==> src/rtl/branch_ctrl.sv <==
// Conditional-branch resolver: borrows the shared ALU, resolves, redirects fetch on mispredict.
// Optional 16-entry 2-bit BHT enabled by macro BRANCH_CTRL_BHT_EN; otherwise predict not-taken.
module branch_ctrl (
    input  logic        clk_i,
    input  logic        rst_ni,
    input  logic        id_branch_i,
    output logic        id_ready_o,
    input  logic [2:0]  f3_i,
    input  logic [31:0] pc_i,
    input  logic [31:0] imm_i,
    input  logic [31:0] rs1_i,
    input  logic [31:0] rs2_i,
    output logic        alu_req_o,
    input  logic        alu_gnt_i,
    output logic [1:0]  alu_op_o,
    output logic [31:0] alu_a_o,
    output logic [31:0] alu_b_o,
    input  logic [31:0] alu_result_i,
    input  logic        alu_valid_i,
    input  logic        flush_i,
    output logic        branch_flag_o,
    output logic        resolve_o,
    output logic        redirect_o,
    output logic [31:0] redirect_pc_o,
    output logic        illegal_o,
    output logic        pred_taken_o
);

    typedef enum logic [1:0] {S_IDLE, S_REQ, S_WAIT, S_RESOLVE} state_t;

    state_t      state_q, state_d;
    logic [2:0]  f3_q;
    logic [31:0] a_q, b_q, target_q, fall_q, rpc_q;
    logic        pred_q, flag_q, illegal_q;
    logic        accept, f3_illegal, outcome, load_outcome;

    assign accept     = id_branch_i & id_ready_o;
    assign f3_illegal = (f3_i[2:1] == 2'b01);

    // Equality branches test for a zero difference; compare branches use bit 0 of SLT/SLTU.
    always_comb begin
        outcome = 1'b0;
        if (f3_q[2:1] == 2'b00) outcome = (alu_result_i == 32'd0) ^ f3_q[0];
        else                    outcome = alu_result_i[0] ^ f3_q[0];
    end

    always_comb begin
        alu_op_o = 2'b00;
        if (f3_q[2]) alu_op_o = f3_q[1] ? 2'b10 : 2'b01;
    end

    always_comb begin
        state_d      = state_q;
        id_ready_o   = 1'b0;
        alu_req_o    = 1'b0;
        resolve_o    = 1'b0;
        redirect_o   = 1'b0;
        load_outcome = 1'b0;
        case (state_q)
            S_IDLE: begin
                id_ready_o = rst_ni & ~flush_i;
                if (id_branch_i && !flush_i && !f3_illegal) state_d = S_REQ;
            end
            S_REQ: begin
                if (flush_i) begin
                    state_d = S_IDLE;
                end else begin
                    alu_req_o = 1'b1;
                    if (alu_gnt_i) begin
                        if (alu_valid_i) begin
                            state_d      = S_RESOLVE;
                            load_outcome = 1'b1;
                        end else begin
                            state_d = S_WAIT;
                        end
                    end
                end
            end
            S_WAIT: begin
                if (flush_i) begin
                    state_d = S_IDLE;
                end else if (alu_valid_i) begin
                    state_d      = S_RESOLVE;
                    load_outcome = 1'b1;
                end
            end
            S_RESOLVE: begin
                // The branch is older than any flush arriving now, so it always completes.
                resolve_o  = 1'b1;
                redirect_o = (flag_q != pred_q);
                state_d    = S_IDLE;
            end
            default: state_d = S_IDLE;
        endcase
    end

    always_ff @(posedge clk_i or negedge rst_ni) begin
        if (!rst_ni) begin
            state_q   <= S_IDLE;
            f3_q      <= '0;
            a_q       <= '0;
            b_q       <= '0;
            target_q  <= '0;
            fall_q    <= '0;
            pred_q    <= 1'b0;
            flag_q    <= 1'b0;
            rpc_q     <= '0;
            illegal_q <= 1'b0;
        end else begin
            state_q   <= state_d;
            illegal_q <= accept & f3_illegal;
            if (accept && !f3_illegal) begin
                f3_q     <= f3_i;
                a_q      <= rs1_i;
                b_q      <= rs2_i;
                target_q <= pc_i + imm_i;
                fall_q   <= pc_i + 32'd4;
                pred_q   <= pred_taken_o;
            end
            if (load_outcome) begin
                flag_q <= outcome;
                rpc_q  <= outcome ? target_q : fall_q;
            end
        end
    end

`ifdef BRANCH_CTRL_BHT_EN
    logic [1:0] bht_q [16];
    logic [3:0] idx_q;

    always_ff @(posedge clk_i or negedge rst_ni) begin
        if (!rst_ni) begin
            for (int i = 0; i < 16; i++) bht_q[i] <= 2'b01;
            idx_q <= '0;
        end else begin
            if (accept && !f3_illegal) idx_q <= pc_i[5:2];
            if (state_q == S_RESOLVE) begin
                if (flag_q && bht_q[idx_q] != 2'b11)       bht_q[idx_q] <= bht_q[idx_q] + 2'd1;
                else if (!flag_q && bht_q[idx_q] != 2'b00) bht_q[idx_q] <= bht_q[idx_q] - 2'd1;
            end
        end
    end

    assign pred_taken_o = bht_q[pc_i[5:2]][1];
`else
    assign pred_taken_o = 1'b0;
`endif

    assign alu_a_o       = a_q;
    assign alu_b_o       = b_q;
    assign branch_flag_o = flag_q;
    assign redirect_pc_o = rpc_q;
    assign illegal_o     = illegal_q;

endmodule

==> config.mk <==
export PLATFORM = asap7
export DESIGN_NAME = branch_ctrl
export DESIGN_NICKNAME = d
export VERILOG_FILES = /design/src/rtl/branch_ctrl.sv
export SDC_FILE = /design/constraint.sdc
export NUM_CORES = 1
export LEC_CHECK = 0
export BUFFER_PORTS_ARGS = -buffer_cell BUFx2_ASAP7_75t_R
export CAP_MARGIN = 20
export CORE_MARGIN = 1
export CORE_UTILIZATION = 48
export CORNER = TC
export DETAILED_ROUTE_END_ITERATION = 6
export PLACE_DENSITY = 0.73
export SLEW_MARGIN = 20
export SYNTH_ARGS = -nofsm -noshare
export SYNTH_HDL_FRONTEND = slang
export SYNTH_SLANG_ARGS = --single-unit
==> constraint.sdc <==
# times in ps, capacitances in fF
create_clock -name clk_i -period 410 [get_ports clk_i]
set_clock_uncertainty 5 [all_clocks]
set_input_delay 82 -clock clk_i [delete_from_list [all_inputs] [get_ports clk_i]]
set_output_delay 82 -clock clk_i [all_outputs]
set_load 3 [all_outputs]
==> asap7_excerpts/config.mk <==
# Excerpt of asap7/config.mk
# A value set with ?= is a default, which the design's own settings replace.
export DONT_USE_CELLS          = *x1p*_ASAP7* *xp*_ASAP7*
export DONT_USE_CELLS          += SDF* ICG*
export IO_PLACER_H             ?= M4
export IO_PLACER_V             ?= M5
export MIN_ROUTING_LAYER       ?= M2
export MIN_CLK_ROUTING_LAYER   ?= M4
export MAX_ROUTING_LAYER       ?= M7
==> asap7_excerpts/tech.lef <==
# Excerpt of asap7/lef/asap7_tech_1x_201209.lef
LAYER M2
  TYPE ROUTING ;
  DIRECTION HORIZONTAL ;
  WIDTH 0.018 ;
  PITCH 0.045 0.036 ;
END M2
LAYER M3
  TYPE ROUTING ;
  DIRECTION VERTICAL ;
  PITCH 0.036 ;
  WIDTH 0.018 ;
END M3
LAYER M4
  TYPE ROUTING ;
  DIRECTION HORIZONTAL ;
  PITCH 0.048 ;
  WIDTH 0.024 ;
END M4
LAYER M5
  TYPE ROUTING ;
  DIRECTION VERTICAL ;
  PITCH 0.048 ;
  WIDTH 0.024 ;
END M5
LAYER M6
  TYPE ROUTING ;
  DIRECTION HORIZONTAL ;
  PITCH 0.064 ;
  WIDTH 0.032 ;
END M6
LAYER M7
  TYPE ROUTING ;
  DIRECTION VERTICAL ;
  PITCH 0.064 ;
  WIDTH 0.032 ;
  TYPE ROUTING ;
  DIRECTION VERTICAL ;
END M7
# Excerpt of asap7/lef/asap7sc7p5t_28_R_1x_220121a.lef
SITE asap7sc7p5t
  CLASS CORE ;
  SIZE 0.054 BY 0.270 ;
END asap7sc7p5t
==> asap7_excerpts/setRC.tcl <==
# Excerpt of asap7/setRC.tcl
# Resistance in kohm and capacitance in fF, per um of wire. Final timing uses extracted values instead.
set_layer_rc -layer M2 -resistance 4.62311E-02 -capacitance 1.84542E-01
set_layer_rc -layer M3 -resistance 3.63251E-02 -capacitance 1.53955E-01
set_layer_rc -layer M4 -resistance 2.03083E-02 -capacitance 1.89434E-01
set_layer_rc -layer M5 -resistance 1.93005E-02 -capacitance 1.71593E-01
set_layer_rc -layer M6 -resistance 1.18619E-02 -capacitance 1.76146E-01
set_layer_rc -layer M7 -resistance 1.25311E-02 -capacitance 1.47030E-01
set_wire_rc -signal -resistance 3.23151E-02 -capacitance 1.73323E-01
set_wire_rc -clock -resistance 5.13971E-02 -capacitance 1.44549E-01
==> asap7_excerpts/cells.lib <==
/* An excerpt, not the whole library; the values are those that the flow read. It holds, for a
   selection of cell families, the type with the most instances after synthesis (run 1). Some cells
   of the worst setup path after synthesis (run 1) are included. Some of that path's arcs have their
   delay table, with only the index points near the path's slews and loads. Of an arc's conditions,
   only those that set its delay on the path are kept. Units and nominal conditions, the same in
   each file, are given once. Other cells, attributes and tables are omitted. */
/* asap7/lib/NLDM/asap7sc7p5t_AO_RVT_TT_nldm_211120.lib.gz */
library (asap7sc7p5t_AO_RVT_TT_nldm_211120) {
  delay_model : table_lookup;
  capacitive_load_unit (1,ff);
  leakage_power_unit : "1pW";
  time_unit : "1ps";
  voltage_unit : "1V";
  nom_temperature : 25;
  nom_voltage : 0.7;
  operating_conditions (PVT_0P7V_25C) {
    process : 1;
    temperature : 25;
    voltage : 0.7;
  }
  cell (AO21x1_ASAP7_75t_R) {
    area : 0.08748;
    leakage_power () {
      value : 121.333;
    }
    pin (Y) {
      direction : output;
      function : "(A1 * A2) + (B)";
      max_capacitance : 46.08;
    }
    pin (A1) {
      direction : input;
      capacitance : 0.556025;
    }
    pin (A2) {
      direction : input;
      capacitance : 0.57002;
    }
    pin (B) {
      direction : input;
      capacitance : 0.570737;
    }
  }
}
/* asap7/lib/NLDM/asap7sc7p5t_INVBUF_RVT_TT_nldm_220122.lib.gz */
library (asap7sc7p5t_INVBUF_RVT_TT_nldm_211120) {
  lu_table_template (delay_template_7x7_x1) {
    variable_1 : input_net_transition;
    variable_2 : total_output_net_capacitance;
  }
  cell (BUFx2_ASAP7_75t_R) {
    area : 0.0729;
    pin (Y) {
      direction : output;
      function : "A";
      max_capacitance : 92.16;
      timing () {
        related_pin : "A";
        timing_sense : positive_unate;
        timing_type : combinational;
        cell_rise (delay_template_7x7_x1) {
          index_1 ("5, 10");
          index_2 ("5.76, 11.52, 23.04");
          values ( \
            "26.5415, 38.1179, 60.9729", \
            "28.3809, 39.8884, 62.7182" \
          );
        }
      }
    }
    pin (A) {
      direction : input;
      capacitance : 0.534279;
    }
  }
  cell (BUFx6f_ASAP7_75t_R) {
    area : 0.1458;
    pin (Y) {
      direction : output;
      function : "A";
      max_capacitance : 184.32;
      timing () {
        related_pin : "A";
        timing_sense : positive_unate;
        timing_type : combinational;
        cell_rise (delay_template_7x7_x1) {
          index_1 ("10, 20");
          index_2 ("2.88, 5.76, 11.52");
          values ( \
            "16.4199, 18.8364, 23.095", \
            "19.7255, 22.1322, 26.3731" \
          );
        }
      }
    }
    pin (A) {
      direction : input;
      capacitance : 1.20287;
    }
  }
  cell (INVx1_ASAP7_75t_R) {
    area : 0.04374;
    leakage_power () {
      value : 51.1588;
    }
    pin (Y) {
      direction : output;
      function : "!A";
      max_capacitance : 46.08;
    }
    pin (A) {
      direction : input;
      capacitance : 0.619928;
    }
  }
}
/* asap7/lib/NLDM/asap7sc7p5t_OA_RVT_TT_nldm_211120.lib.gz */
library (asap7sc7p5t_OA_RVT_TT_nldm_211120) {
  lu_table_template (delay_template_7x7_x1) {
    variable_1 : input_net_transition;
    variable_2 : total_output_net_capacitance;
  }
  cell (OA21x2_ASAP7_75t_R) {
    area : 0.10206;
    pin (Y) {
      direction : output;
      function : "(A1 * B) + (A2 * B)";
      max_capacitance : 92.16;
      timing () {
        related_pin : "A2";
        timing_sense : positive_unate;
        timing_type : combinational;
        cell_rise (delay_template_7x7_x1) {
          index_1 ("10, 20, 40");
          index_2 ("1.44, 2.88");
          values ( \
            "21.9589, 25.6327", \
            "25.0815, 28.7889", \
            "30.4579, 34.2161" \
          );
        }
      }
    }
    pin (A1) {
      direction : input;
      capacitance : 0.554684;
    }
    pin (A2) {
      direction : input;
      capacitance : 0.584891;
    }
    pin (B) {
      direction : input;
      capacitance : 0.572654;
    }
  }
}
/* asap7/lib/NLDM/asap7sc7p5t_SEQ_RVT_TT_nldm_220123.lib */
library (asap7sc7p5t_SEQ_RVT_TT_nldm_220123) {
  cell (DFFASRHQNx1_ASAP7_75t_R) {
    area : 0.37908;
    leakage_power () {
      value : 288.555;
    }
    pin (QN) {
      direction : output;
      function : "IQN";
      max_capacitance : 46.08;
    }
    pin (CLK) {
      direction : input;
      capacitance : 0.462899;
    }
    pin (D) {
      direction : input;
      capacitance : 0.561679;
    }
    pin (RESETN) {
      direction : input;
      capacitance : 0.73979;
    }
    pin (SETN) {
      direction : input;
      capacitance : 1.07945;
    }
    ff (IQN,IQNN) {
      clear : "!SETN";
      clocked_on : "CLK";
      next_state : "!D";
      preset : "!RESETN";
    }
  }
}
/* asap7/lib/NLDM/asap7sc7p5t_SIMPLE_RVT_TT_nldm_211120.lib.gz */
library (asap7sc7p5t_SIMPLE_RVT_TT_nldm_211120) {
  lu_table_template (delay_template_7x7_x1) {
    variable_1 : input_net_transition;
    variable_2 : total_output_net_capacitance;
  }
  cell (AND3x1_ASAP7_75t_R) {
    area : 0.08748;
    leakage_power () {
      value : 100.76;
    }
    pin (Y) {
      direction : output;
      function : "(A * B * C)";
      max_capacitance : 46.08;
      timing () {
        related_pin : "A";
        timing_sense : positive_unate;
        timing_type : combinational;
        cell_rise (delay_template_7x7_x1) {
          index_1 ("20, 40, 80");
          index_2 ("1.44, 2.88, 5.76");
          values ( \
            "29.7847, 36.242, 48.0587", \
            "34.7693, 41.3084, 53.1461", \
            "41.366, 47.9587, 60.032" \
          );
        }
      }
    }
    pin (A) {
      direction : input;
      capacitance : 0.589755;
    }
    pin (B) {
      direction : input;
      capacitance : 0.553015;
    }
    pin (C) {
      direction : input;
      capacitance : 0.55229;
    }
  }
  cell (AND3x4_ASAP7_75t_R) {
    area : 0.20412;
    pin (Y) {
      direction : output;
      function : "(A * B * C)";
      max_capacitance : 184.32;
      timing () {
        related_pin : "C";
        timing_sense : positive_unate;
        timing_type : combinational;
        cell_rise (delay_template_7x7_x1) {
          index_1 ("20, 40, 80");
          index_2 ("2.88, 5.76");
          values ( \
            "31.2124, 35.4305", \
            "34.5504, 38.8005", \
            "39.4374, 43.837" \
          );
        }
      }
    }
    pin (A) {
      direction : input;
      capacitance : 0.994911;
    }
    pin (B) {
      direction : input;
      capacitance : 0.952843;
    }
    pin (C) {
      direction : input;
      capacitance : 0.984791;
    }
  }
  cell (XOR2x1_ASAP7_75t_R) {
    area : 0.17496;
    pin (Y) {
      direction : output;
      function : "(A * !B) + (!A * B)";
      max_capacitance : 46.08;
      timing () {
        related_pin : "B";
        timing_sense : positive_unate;
        timing_type : combinational;
        when : "!A";
        cell_rise (delay_template_7x7_x1) {
          index_1 ("10, 20, 40");
          index_2 ("0.72, 1.44, 2.88");
          values ( \
            "19.6329, 22.5274, 28.1194", \
            "22.2973, 25.231, 30.916", \
            "26.5112, 29.4448, 35.0869" \
          );
        }
      }
    }
    pin (A) {
      direction : input;
      capacitance : 1.519;
    }
    pin (B) {
      direction : input;
      capacitance : 1.52258;
    }
  }
}
# After elaboration in Yosys (flattened, before gate mapping)
# Cells that the tools add are included.
# Widths: inputs -> output; s select.
op_classes:
  addsub: 2
  n_eq_ne: 7
  n_mux: 21
  bitwise_logic: 6
  n_reduce_logical: 9
op_table:
  columns: ["op", "count"]
  rows:
  - ["$add 32x3->32 const B", 1]
  - ["$add 32x32->32", 1]
  - ["$logic_not 32->1", 1]
  - ["$mux 32", 1]
  - ["$mux 2", 7]
  - ["$mux 1", 11]
  - ["$pmux 2 s4", 1]
  - ["$ne 3x3->1 const B", 2]
  - ["$eq 2x1->1 const B", 2]
  - ["$eq 2x2->1 const B", 2]
  - ["$logic_not 2->1", 2]
  - ["$and 1x1->1", 3]
  - ["$logic_and 1x1->1", 3]
  - ["$reduce_and 3->1", 1]
  - ["$logic_not 1->1", 2]
  - ["$ne 2x2->1 const B", 1]
  - ["$pmux 1 s2", 1]
  - ["$xor 1x1->1", 2]
  - ["$not 1->1", 1]
totals:
  register_bits: 167
  out_inout_bits: 105

# Depth between registers and ports, before layout
# Gate-level depths: netlist (run 1).
depth:
  ltp_word: 5
  ltp_mapped: 10
  ltp_nobuf: 9

# Worst setup path after synthesis (run 1)
# No wires, ideal clock.
synth_timing:
  kind: "input to register"
  start: "input pc_i[8]"
  end: "register fall_q[31]"
  arrival_ps: 357.3
  required_time_ps: 386.2
  path_slack_ps: 28.9
  path_stages: 9
  path_buffers: 2
  path_cell_list: "BUFx2 AND3x1 AND5x2 AND3x4 AND3x2 BUFx6f AND5x2 XOR2x1 OA21x2"
synth_via:
  elab_chain_cells: 1
synth_lines:
  columns: ["element", "line", "text"]
  rows:
  - ["start: declaration", "9", "input logic [31:0] pc_i,"]
  - ["$add 32x3->32", "117", "fall_q <= pc_i + 32'd4;"]
  - ["end signal: assignment", "117", null]
  - ["end: declaration", "33", "logic [31:0] a_q, b_q, target_q, fall_q, rpc_q;"]
# No other way between the ends.
# A chain may end at the register's enable or synchronous reset.

# Worst setup path after layout (run 1)
layout_timing:
  start: "register f3_q[1]"
  end: "register flag_q (netlist: branch_flag_o)"
layout_via:
  elab_chain_cells: 2
layout_lines:
  columns: ["element", "line", "text"]
  rows:
  - ["start: declaration", "32", "logic [2:0] f3_q;"]
  - ["start signal: assignment", "113", "f3_q <= f3_i;"]
  - ["$logic_not 2->1", "43", "if (f3_q[2:1] == 2'b00) outcome = (alu_result_i == 32'd0) ^ f3_q[0];"]
  - ["$mux 1", "43", null]
  - ["end signal: assignment", "121", "flag_q <= outcome;"]
  - ["end: declaration", "34", "logic pred_q, flag_q, illegal_q;"]
# No other way between the ends.

# Cells and area after synthesis (run 1), for the excerpt's cell types
synth_cell_usage:
  columns: ["cell_type", "count", "total_area_um2"]
  rows:
  - ["DFFASRHQNx1", 167, 63.306]
  - ["AO21x1", 147, 12.860]
  - ["AND3x1", 141, 12.335]
  - ["INVx1", 113, 4.943]
  - ["BUFx2", 61, 4.447]
  - ["OA21x2", 54, 5.511]
  - ["BUFx6f", 3, 0.437]
  - ["XOR2x1", 2, 0.350]
  - ["AND3x4", 1, 0.204]
  - ["types not in the excerpt (36)", 429, 50.097]
  - ["total", 1118, 154.490]

# Worst setup path after synthesis (run 1), arc by arc
# No wires, ideal clock.
synth_launch:
  kind: "input to register"
  port_arrival_ps: 82.0
synth_path_arcs:
  columns: ["cell_type", "pins", "edge_in_out", "in_slew_ps", "output_load_fF", "cell_delay_ps"]
  rows:
  - ["BUFx2", "A->Y", "rise->rise", 0.0, 6.54, 26.3]
  - ["AND3x1", "A->Y", "rise->rise", 32.2, 1.49, 33.0]
  - ["AND5x2", "E->Y", "rise->rise", 19.7, 3.08, 46.5]
  - ["AND3x4", "C->Y", "rise->rise", 23.7, 4.73, 34.5]
  - ["AND3x2", "B->Y", "rise->rise", 18.6, 1.20, 30.4]
  - ["BUFx6f", "A->Y", "rise->rise", 13.6, 6.63, 20.7]
  - ["AND5x2", "E->Y", "rise->rise", 14.1, 1.52, 41.9]
  - ["XOR2x1", "B->Y", "rise->rise", 17.3, 0.58, 21.0]
  - ["OA21x2", "A2->Y", "rise->rise", 14.0, 0.56, 20.9]
synth_capture:
  arrival_ps: 357.3
  required_time_ps: 386.2
  path_slack_ps: 28.9

==> run metrics, run 1 <==
status finished with violations; failing checks slew limit; yosys warns 1; final setup violation count 0; clock-pin transition on the worst setup and hold timing paths 17 ps; Leak 133 nW; HP Class in2reg; DP HPWL 2.82 mm; cell count after synthesis 1118; total grt overflow 0; final core utilization 59.4%; 1st-pass router iterations 4; crit share post-route 89.7%; Max Clk Rate 2.72 GHz; antenna-violating nets left 0; commonest register cell after synthesis DFFASRHQNx1; CTS tree built; Core ar. 319 sq um; CTS Buf Count 17; Max-slew headroom -41.8%; worst vdd ir 3.71 mV; Longest Clk Path Bufs 2; Port-buffer cells 272; crit path to branch_flag_o; nets 1709; max-slew violation count 114; Crit-path slowest cell DFFASRHQNx1; IO Count 274; post-cts resize count 0; placed cell count 1652; reg2reg start f3_q[1]; layout cell share with drive strength beyond 1 37.2%; Worst Setup SP f3_q[1]; largest net degree at the start of global routing 168; final cell count without fillers 1684; crit start category register; Yosys reg bits 167; die area 398 sq um; Post-Syn Area 154 sq um; Total Routed Length 3.63 mm; Pwr per Cell Area 10400 nW/um^2; initial core utilization 48.5%; initial detailed-routing violation count 348; Post-CTS Setup Bufs 0; async set or reset register ratio after synthesis 100%; HP Start flush_i; Via-to-Cell Ratio 7.15; top cells by count, synth DFFASRHQNx1, AO21x1, AND3x1; worst path arrival time 432 ps; vias in the first global route 10700; Netlist cell types 45; GRT Util Overall 10.9%; Die W 19.9 microns; CP max FO 33; sequential-to-total area share from yosys stat 41.0%; via count 12000; GP Congestion 0.609; # clock sinks 167; CTS Hold Bufs 0; measured slew at the worst slew-check pin 454 ps; max_cap viols 0; CP max stage delay 75 ps; first-pass GRT wire length 5.57 mm; Synth Area per Inst 0.138 sq um; WS Path Type reg2reg; Root Buffer BUFx4; Syn-to-layout area delta 22.4%; Setup WS post-layout 42.4 ps; row count 66; TNS Setup 0 ps; Setup crit end kind register; Residual DRC 0; setup repair after global routing missed its margin false; Worst-Skew Late Latency 86 ps; cells along the critical path NAND2x1, OR5x1, OR4x1, AO21x1, NAND2x1, BUFx6f, OR4x1, OA21x2; Avg WL per Cell 2.16 microns; worst slack at placement 11.1 ps; cells on worst reg2reg path 8; Reg2Reg Setup Slack 42 ps; RR Endpoint branch_flag_o; most common cell in the netlist DFFASRHQNx1; height of the die 19.9 microns; post-synth top area share 41.0%; main area contributors after synthesis DFFASRHQNx1, AO21x1, AND3x1; Period minus WS final 368 ps; H-tree levels 4; WP data required 475 ps; ant diodes 0; final hold violation count 0; area leader, netlist DFFASRHQNx1
[flip-flops by register name, indices dropped and copies added, names as in the netlist, 2 cells and up]
register / count
alu_a_o: 32
alu_b_o: 32
f3_q: 3
fall_q: 32
redirect_pc_o: 32
state_q: 2
target_q: 32
[how the worst min path moves through the flow]
stage | endpoint | slack, ps | cells after the start
after CTS | state_q[1] | 4 | 2
after floorplan | fall_q[13] | 50 | 1
after global routing | state_q[1] | 2 | 2
final | state_q[1] | 8 | 2
after global placement | fall_q[14] | 52 | 1
after detailed placement | fall_q[24] | 52 | 1
[cells by family (layout without fill, tap and decap cells)]
logic type | count (synthesis) | after routing | synth area share [%]
and+or+nand+nor | 361 | 361 | 21.5
AOI/OAI and AO/OA | 322 | 322 | 22.3
buffers and inverters | 179 | 447 | 6.47
DFF | 167 | 167 | 41.0
xor gates and xnor gates | 67 | 67 | 6.97
adders and majority gates | 20 | 20 | 1.76
other | 2 | 168 | 0.0566
[metal layers]
layer,vias to the layer above,global-route usage [%],routed length (microns)
M1,4512,-,-
M2,6531,27.0,1370
M3,867,20.3,1620
M4,130,3.82,491
M5,0,2.97,146
M6,0,0,0
M7,-,0,0
[power by group]
group	internal, mW	total, mW	switching (mW)	leakage, nW
clock	0.209	0.402	0.193	7.06
sequential	0.668	0.743	0.0754	30.3
combinational	0.374	0.819	0.445	96.2
[through the flow]
stage,hold slack (ps),area [sq um],total power [mW]
floorplan,50.1,162,1.34
global placement,52.1,184,1.56
detailed placement,52.2,184,1.57
CTS,3.58,189,1.97
global route,2.30,189,2.03
finish,7.98,189,1.96
[worst max-delay path, delay by kind of cell, from the launching register on]
kind | cells | cell delay [ps]
AOI/OAI and AO/OA | 2 | 59
buffers and inverters | 1 | 32
DFF | 1 | 75
and+or+nand+nor | 5 | 173
[cells in the final DEF, fill, tap and decap left out, types with 4 or more instances in the layout]
master	netlist	final
AND2x2	60	60
AND3x1	141	141
AND4x1	15	15
AO21x1	147	147
AO221x1	12	12
AOI211x1	10	10
AOI21x1	56	56
AOI221x1	5	5
BUFx10	0	22
BUFx2	61	272
BUFx3	2	18
BUFx6f	3	8
DFFASRHQNx1	167	167
INVx1	113	113
INVx3	0	4
MAJx2	18	18
NAND2x1	50	50
NOR2x1	48	48
OA211x2	19	19
OA21x2	54	54
OAI21x1	6	6
OR2x2	14	14
OR3x1	5	5
OR4x1	11	11
TIEHIx1	1	167
XNOR2x2	7	7
XOR2x2	58	58
[layout make-up]
type / count / area, sq um
Tie cell: 168 / 7.35
Tap cell: 132 / 3.85
Inverter: 113 / 4.94
Fill cell: 1780 / 129
Multi-Input combinational cell: 770 / 81.1
Timing Repair Buffer: 302 / 23.4
Sequential cell: 167 / 63.3
Clock buffer: 20 / 3.85
Clock inverter: 12 / 1.33
No activity file was read; power rests on OpenSTA's default activity.
==> run 2: changes to the inputs <==
BUFFER_PORTS_ARGS = not set   (was -buffer_cell BUFx2_ASAP7_75t_R)
CORE_UTILIZATION = 60   (was 48)
DONT_BUFFER_PORTS = 1   (was not set)
PLACE_DENSITY = 0.78   (was 0.73)
==> run 2 against run 1 <==
  * Highest routed layer unchanged
  * Register-to-register slack gained 5 ps
  * Hold slack lost 3.3 ps
  * Global-route usage grew 0.87 points
  * Critical path type unchanged
  * First-iteration DRC count grew 4.6%
  * Maximum frequency grew 1.3%
  * Largest cell class unchanged
  * Design area shrank 11%
  * Power shrank 7.8%
  * Critical path depth is the same
  * The flow now finishes without violations
  * Sequential share of layout area grew 4.0 points
==> run metrics, run 2 (synthesis results as in run 1) <==
status finished, final reports clean (was finished with violations); Worst-Skew Late Latency 86 ps (about the same); DP HPWL 2.47 mm (was 2.82 mm); ant diodes 0 (unchanged); WS Path Type reg2reg (unchanged); Multi-input gate area 81.1 sq um (unchanged); HP Class in2reg (unchanged); CTS Buf Count 17 (unchanged); Setup crit end kind register (unchanged); Port-buffer cells 0 (was 272); final setup violation count 0 (unchanged); height of the die 18.0 microns (was 19.9 microns); Syn-to-layout area delta 9.31% (was 22.4%); antenna-violating nets left 0 (unchanged); H-tree levels 4 (unchanged); max_cap viols 0 (unchanged); Total Routed Length 3.29 mm (was 3.63 mm); CP max stage delay 76 ps (was 75 ps); crit share post-route 88.5% (was 89.7%); cells along the critical path NAND2x1, OR5x1, OR4x1, NAND3x1, BUFx3, AND3x1, AO21x1, AOI21x1 (was NAND2x1, OR5x1, OR4x1, AO21x1, NAND2x1, BUFx6f, OR4x1, OA21x2); GRT Util Overall 11.8% (was 10.9%); worst path arrival time 433 ps (was 432 ps); Root Buffer BUFx4 (unchanged); measured slew at the worst slew-check pin 185 ps (was 454 ps); final hold violation count 0 (unchanged); worst vdd ir 5.85 mV (was 3.71 mV); vias in the first global route 9424 (was 10700); # clock sinks 167 (unchanged); total area of sequential cells 63.3 sq um (unchanged); Crit-path slowest cell DFFASRHQNx1 (unchanged); most frequent cells in the layout DFFASRHQNx1, TIEHIx1, AO21x1, AND3x1, INVx1 (was BUFx2, DFFASRHQNx1, TIEHIx1, AO21x1, AND3x1); Max-slew headroom 42.2% (was -41.8%); first-pass GRT wire length 5.01 mm (was 5.57 mm); Period minus WS final 363 ps (was 368 ps); 1st-pass router iterations 4 (unchanged); Fill cells 1357 (was 1780); Core ar. 255 sq um (was 319 sq um); placed cell count 1351 (was 1652); Max Clk Rate 2.76 GHz (was 2.72 GHz); Longest Clk Path Bufs 2 (unchanged); CP max FO 32 (was 33); row count 59 (was 66); Avg WL per Cell 2.36 microns (was 2.16 microns); final cell count without fillers 1393 (was 1684); largest net degree at the start of global routing 168 (unchanged); initial core utilization 60.7% (was 48.5%); via count 10900 (was 12000); GP Congestion 0.538 (was 0.609); Pwr per Cell Area 10700 nW/um^2 (was 10400 nW/um^2); total grt overflow 0 (unchanged); Via-to-Cell Ratio 7.81 (was 7.15); IO Count 274 (unchanged); Leak 113 nW (was 133 nW); layout cell share with drive strength beyond 1 23.6% (was 37.2%); Final Power 1.81 mW (was 1.96 mW); initial detailed-routing violation count 364 (was 348); Residual DRC 0 (unchanged); setup repair after global routing missed its margin false (unchanged); max-slew violation count 0 (was 114); CTS tree built (unchanged); Die W 18.0 microns (was 19.9 microns); clock-pin transition on the worst setup and hold timing paths 16 ps (was 17 ps); hold_ws 4.67 ps (was 7.98 ps); crit start category register (unchanged); TNS Setup 0 ps (unchanged); WP data required 480 ps (was 475 ps); nets 1433 (was 1709); die area 326 sq um (was 398 sq um)
-- run 2: cell count changes in the layout (fill, tap and decap cells not counted), sizes merged --
cell     change
BUF        -276
CKINVDC      +1
INV          -2
-- run 2: power by group --
| group | leakage, nW | total, mW | internal [mW] | switching [mW] |
|---|---|---|---|---|
| Clock | 7.00 | 0.398 | 0.206 | 0.192 |
| Combinational | 75.6 | 0.669 | 0.272 | 0.397 |
| Sequential | 30.3 | 0.742 | 0.666 | 0.0758 |
| Total | 113 | 1.81 | 1.14 | 0.665 |
-- run 2: timing repair --
item | 4_1_cts | 5_1_grt
hold endpoints to repair | 174 | 23
setup buffers | 0 | 0
hold buffers | 7 | 2
-- run 2: stage by stage --
step | util [%] | instance area [sq um] | worst slack [ps]
6_report | 66.3 | 169 | 47.1
5_1_grt | 66.3 | 169 | 34.3
4_1_cts | 65.9 | 168 | 48.8
3_5_place_dp | 63.6 | 162 | 29.6
3_3_place_gp | 63.6 | 162 | 30.3
2_1_floorplan | - | 162 | 28.9
-- run 2: worst paths after layout --
kind                           start                end  slack [ps]  depth (start not counted)
min                          f3_i[2]          illegal_o           5                          2
max in group asynchronous     rst_ni        target_q[2]         276                          3
max                          f3_q[1]  redirect_pc_o[18]          47                          8
max reg2reg                  f3_q[1]  redirect_pc_o[18]          47                          8
min reg2reg                fall_q[9]          fall_q[9]          53                          1
min in group asynchronous     rst_ni        alu_b_o[24]           7                          2
-- run 2: area by class of cell --
cell class / instances / share of cell area [%]
multi-input combinational: 770 / 48.0
clock inverter: 11 / 0.898
sequential: 167 / 37.5
timing repair buffer: 26 / 2.02
tap: 118 / 2.04
tie: 168 / 4.35
clock buffer: 20 / 2.26
inverter: 113 / 2.93
-- run 2: metal layers --
metal / GRT usage (%) / vias up / wire (microns) / part of all wire (%)
M1: - / 3957 / - / -
M2: 30.1 / 5930 / 1180 / 36
M3: 21.4 / 865 / 1440 / 44
M4: 4.50 / 124 / 537 / 16
M5: 2.81 / 0 / 128 / 3.9
M6: 0 / 0 / 0 / 0
M7: 0 / - / 0 / 0
-- run 2: worst max-delay path, delay by kind of cell, from the launching register on --
kind	cells	cell delay, ps
simple gates	5	185
flops	1	76
buf+inv	1	50
compound gates	2	30
==> run 3: changes to the inputs <==
clock period = 360 ps   (was 410 ps; I/O delays follow)
==> run 3 against run 2 <==
  * Core utilization up 3.1 points
  * Critical path depth unchanged
  * Setup slack worse by 32 ps
  * Sequential share of layout area decreased by 1.6 points
  * Sequential power rose by 14%
  * Die area is the same
  * First-iteration DRC count decreased by 6.6%
  * Critical path type unchanged
  * Largest cell class unchanged
==> run metrics, run 3 (synthesis results as in run 1) <==
CTS Buf Count 17 (unchanged); most frequent cells in the layout DFFASRHQNx1, TIEHIx1, AO21x1, AND3x1, INVx1 (unchanged); row count 59 (unchanged); vias in the first global route 9998 (was 9424); initial core utilization 60.7% (unchanged); first-pass GRT wire length 5.24 mm (was 5.01 mm); DP HPWL 2.49 mm (was 2.47 mm); cells on worst reg2reg path 8 (unchanged); Leak 122 nW (was 113 nW); Syn-to-layout area delta 14.3% (was 9.31%); measured slew at the worst slew-check pin 151 ps (was 185 ps); reg2reg start f3_q[1] (unchanged); final cell count without fillers 1485 (was 1393); via count 11300 (was 10900); Placed Area 163 sq um (was 162 sq um); CTS tree built (unchanged); initial detailed-routing violation count 340 (was 364); worst path arrival time 405 ps (was 433 ps); # clock sinks 167 (unchanged); Total Routed Length 3.43 mm (was 3.29 mm); TNS Setup 0 ps (unchanged); crit start category register (unchanged); CP max stage delay 62 ps (was 76 ps); Post-CTS Setup Bufs 0 (unchanged); CP max FO 19 (was 32); max_cap viols 0 (unchanged); Setup crit end kind register (unchanged); Core ar. 255 sq um (unchanged); Worst-Skew Late Latency 84 ps (was 86 ps); Period minus WS final 345 ps (was 363 ps); 1st-pass router iterations 4 (unchanged); Longest Clk Path Bufs 2 (unchanged); die area 326 sq um (unchanged); Port-buffer cells 0 (unchanged); total grt overflow 0 (unchanged); Reg2Reg Setup Slack 15 ps (was 47 ps); ant diodes 0 (unchanged); CP Buf/Inv Count 1 (unchanged); Avg WL per Cell 2.31 microns (was 2.36 microns); largest net degree at the start of global routing 168 (unchanged); GP Congestion 0.538 (about the same); RR Endpoint branch_flag_o (was redirect_pc_o[18]); Finished Cell Area 177 sq um (was 169 sq um); Crit-path slowest cell DFFASRHQNx1 (unchanged); clock-pin transition on the worst setup and hold timing paths 17 ps (was 16 ps); IO Count 274 (unchanged); final setup violation count 0 (unchanged); Max Clk Rate 2.90 GHz (was 2.76 GHz); final hold violation count 0 (unchanged); GRT Util Overall 12.3% (was 11.8%); Via-to-Cell Ratio 7.60 (was 7.81); CP top delay family simple AND/OR/NAND/NOR gates (unchanged); H-tree levels 4 (unchanged); worst vdd ir 5.51 mV (was 5.85 mV); height of the die 18.0 microns (unchanged); crit share post-route 95.9% (was 88.5%); WP data required 420 ps (was 480 ps); antenna-violating nets left 0 (unchanged); setup repair after global routing missed its margin false (unchanged); Root Buffer BUFx4 (unchanged); cells along the critical path NAND2x1, OR5x1, OR4x1, AO21x1, NAND2x1, BUFx6f, OR4x1, OA21x2 (was NAND2x1, OR5x1, OR4x1, NAND3x1, BUFx3, AND3x1, AO21x1, AOI21x1); Pwr per Cell Area 11900 nW/um^2 (was 10700 nW/um^2); placed cell count 1360 (was 1351); max-slew violation count 0 (unchanged); nets 1524 (was 1433); HP Class in2async (was in2reg); WS Path Type reg2reg (unchanged); Residual DRC 0 (unchanged); status finished, final reports clean (unchanged); layout cell share with drive strength beyond 1 28.7% (was 23.6%); Die W 18.0 microns (unchanged); Max-slew headroom 52.9% (was 42.2%)
-- run 3: through the flow --
step	hold slack (ps)	setup slack [ps]	util (%)	power (mW)
after detailed placement	49.0	-3.66	64.2	1.61
after global routing	0.233	2.84	69.4	2.18
final	3.27	14.7	69.4	2.11
after CTS	0.411	15.4	68.9	2.11
after global placement	49.1	-2.60	64.2	1.61
after floorplan	45.8	1.08	-	1.52
-- run 3: timing repair --
action / CTS / global route
hold endpoints to repair: 249 / 57
hold buffers: 86 / 5
endpoints found under the setup margin: 0 / 0
-- run 3: worst max-delay path by stage --
stage	from	slack [ps]	endpoint	depth (start not counted)
floorplan	pc_i[2]	1	fall_q[30]	9
global placement	alu_result_i[14]	-3	branch_flag_o	8
detailed placement	alu_result_i[14]	-4	branch_flag_o	8
CTS	f3_q[1]	15	branch_flag_o	8
global route	f3_q[1]	3	branch_flag_o	8
finish	f3_q[1]	15	branch_flag_o	8
-- run 3: layer usage --
| layer | share of wire (%) | wire length (microns) | track usage (%) | up-vias |
|---|---|---|---|---|
| M1 | - | - | - | 4140 |
| M2 | 35 | 1200 | 30.5 | 6071 |
| M3 | 45 | 1540 | 23.1 | 945 |
| M4 | 16 | 562 | 4.93 | 136 |
| M5 | 3.5 | 121 | 2.67 | 0 |
| M6 | 0 | 0 | 0 | 0 |
| M7 | 0 | 0 | 0 | - |
-- run 3: layout make-up --
| type | count | area, sq um |
|---|---|---|
| clock buffer | 21 | 4.13 |
| clock inverter | 11 | 1.46 |
| fill | 1359 | 78.0 |
| inverter | 113 | 4.94 |
| multi-input combinational | 770 | 81.1 |
| sequential | 167 | 63.3 |
| tap | 118 | 3.44 |
| tie | 168 | 7.35 |
| timing repair buffer | 117 | 10.9 |
-- run 3: where the power goes --
group          leakage [nW]  internal [mW]  switching, mW
Combinational          84.6          0.331          0.462
Clock                  7.38          0.252          0.218
Sequential             30.3          0.759         0.0854
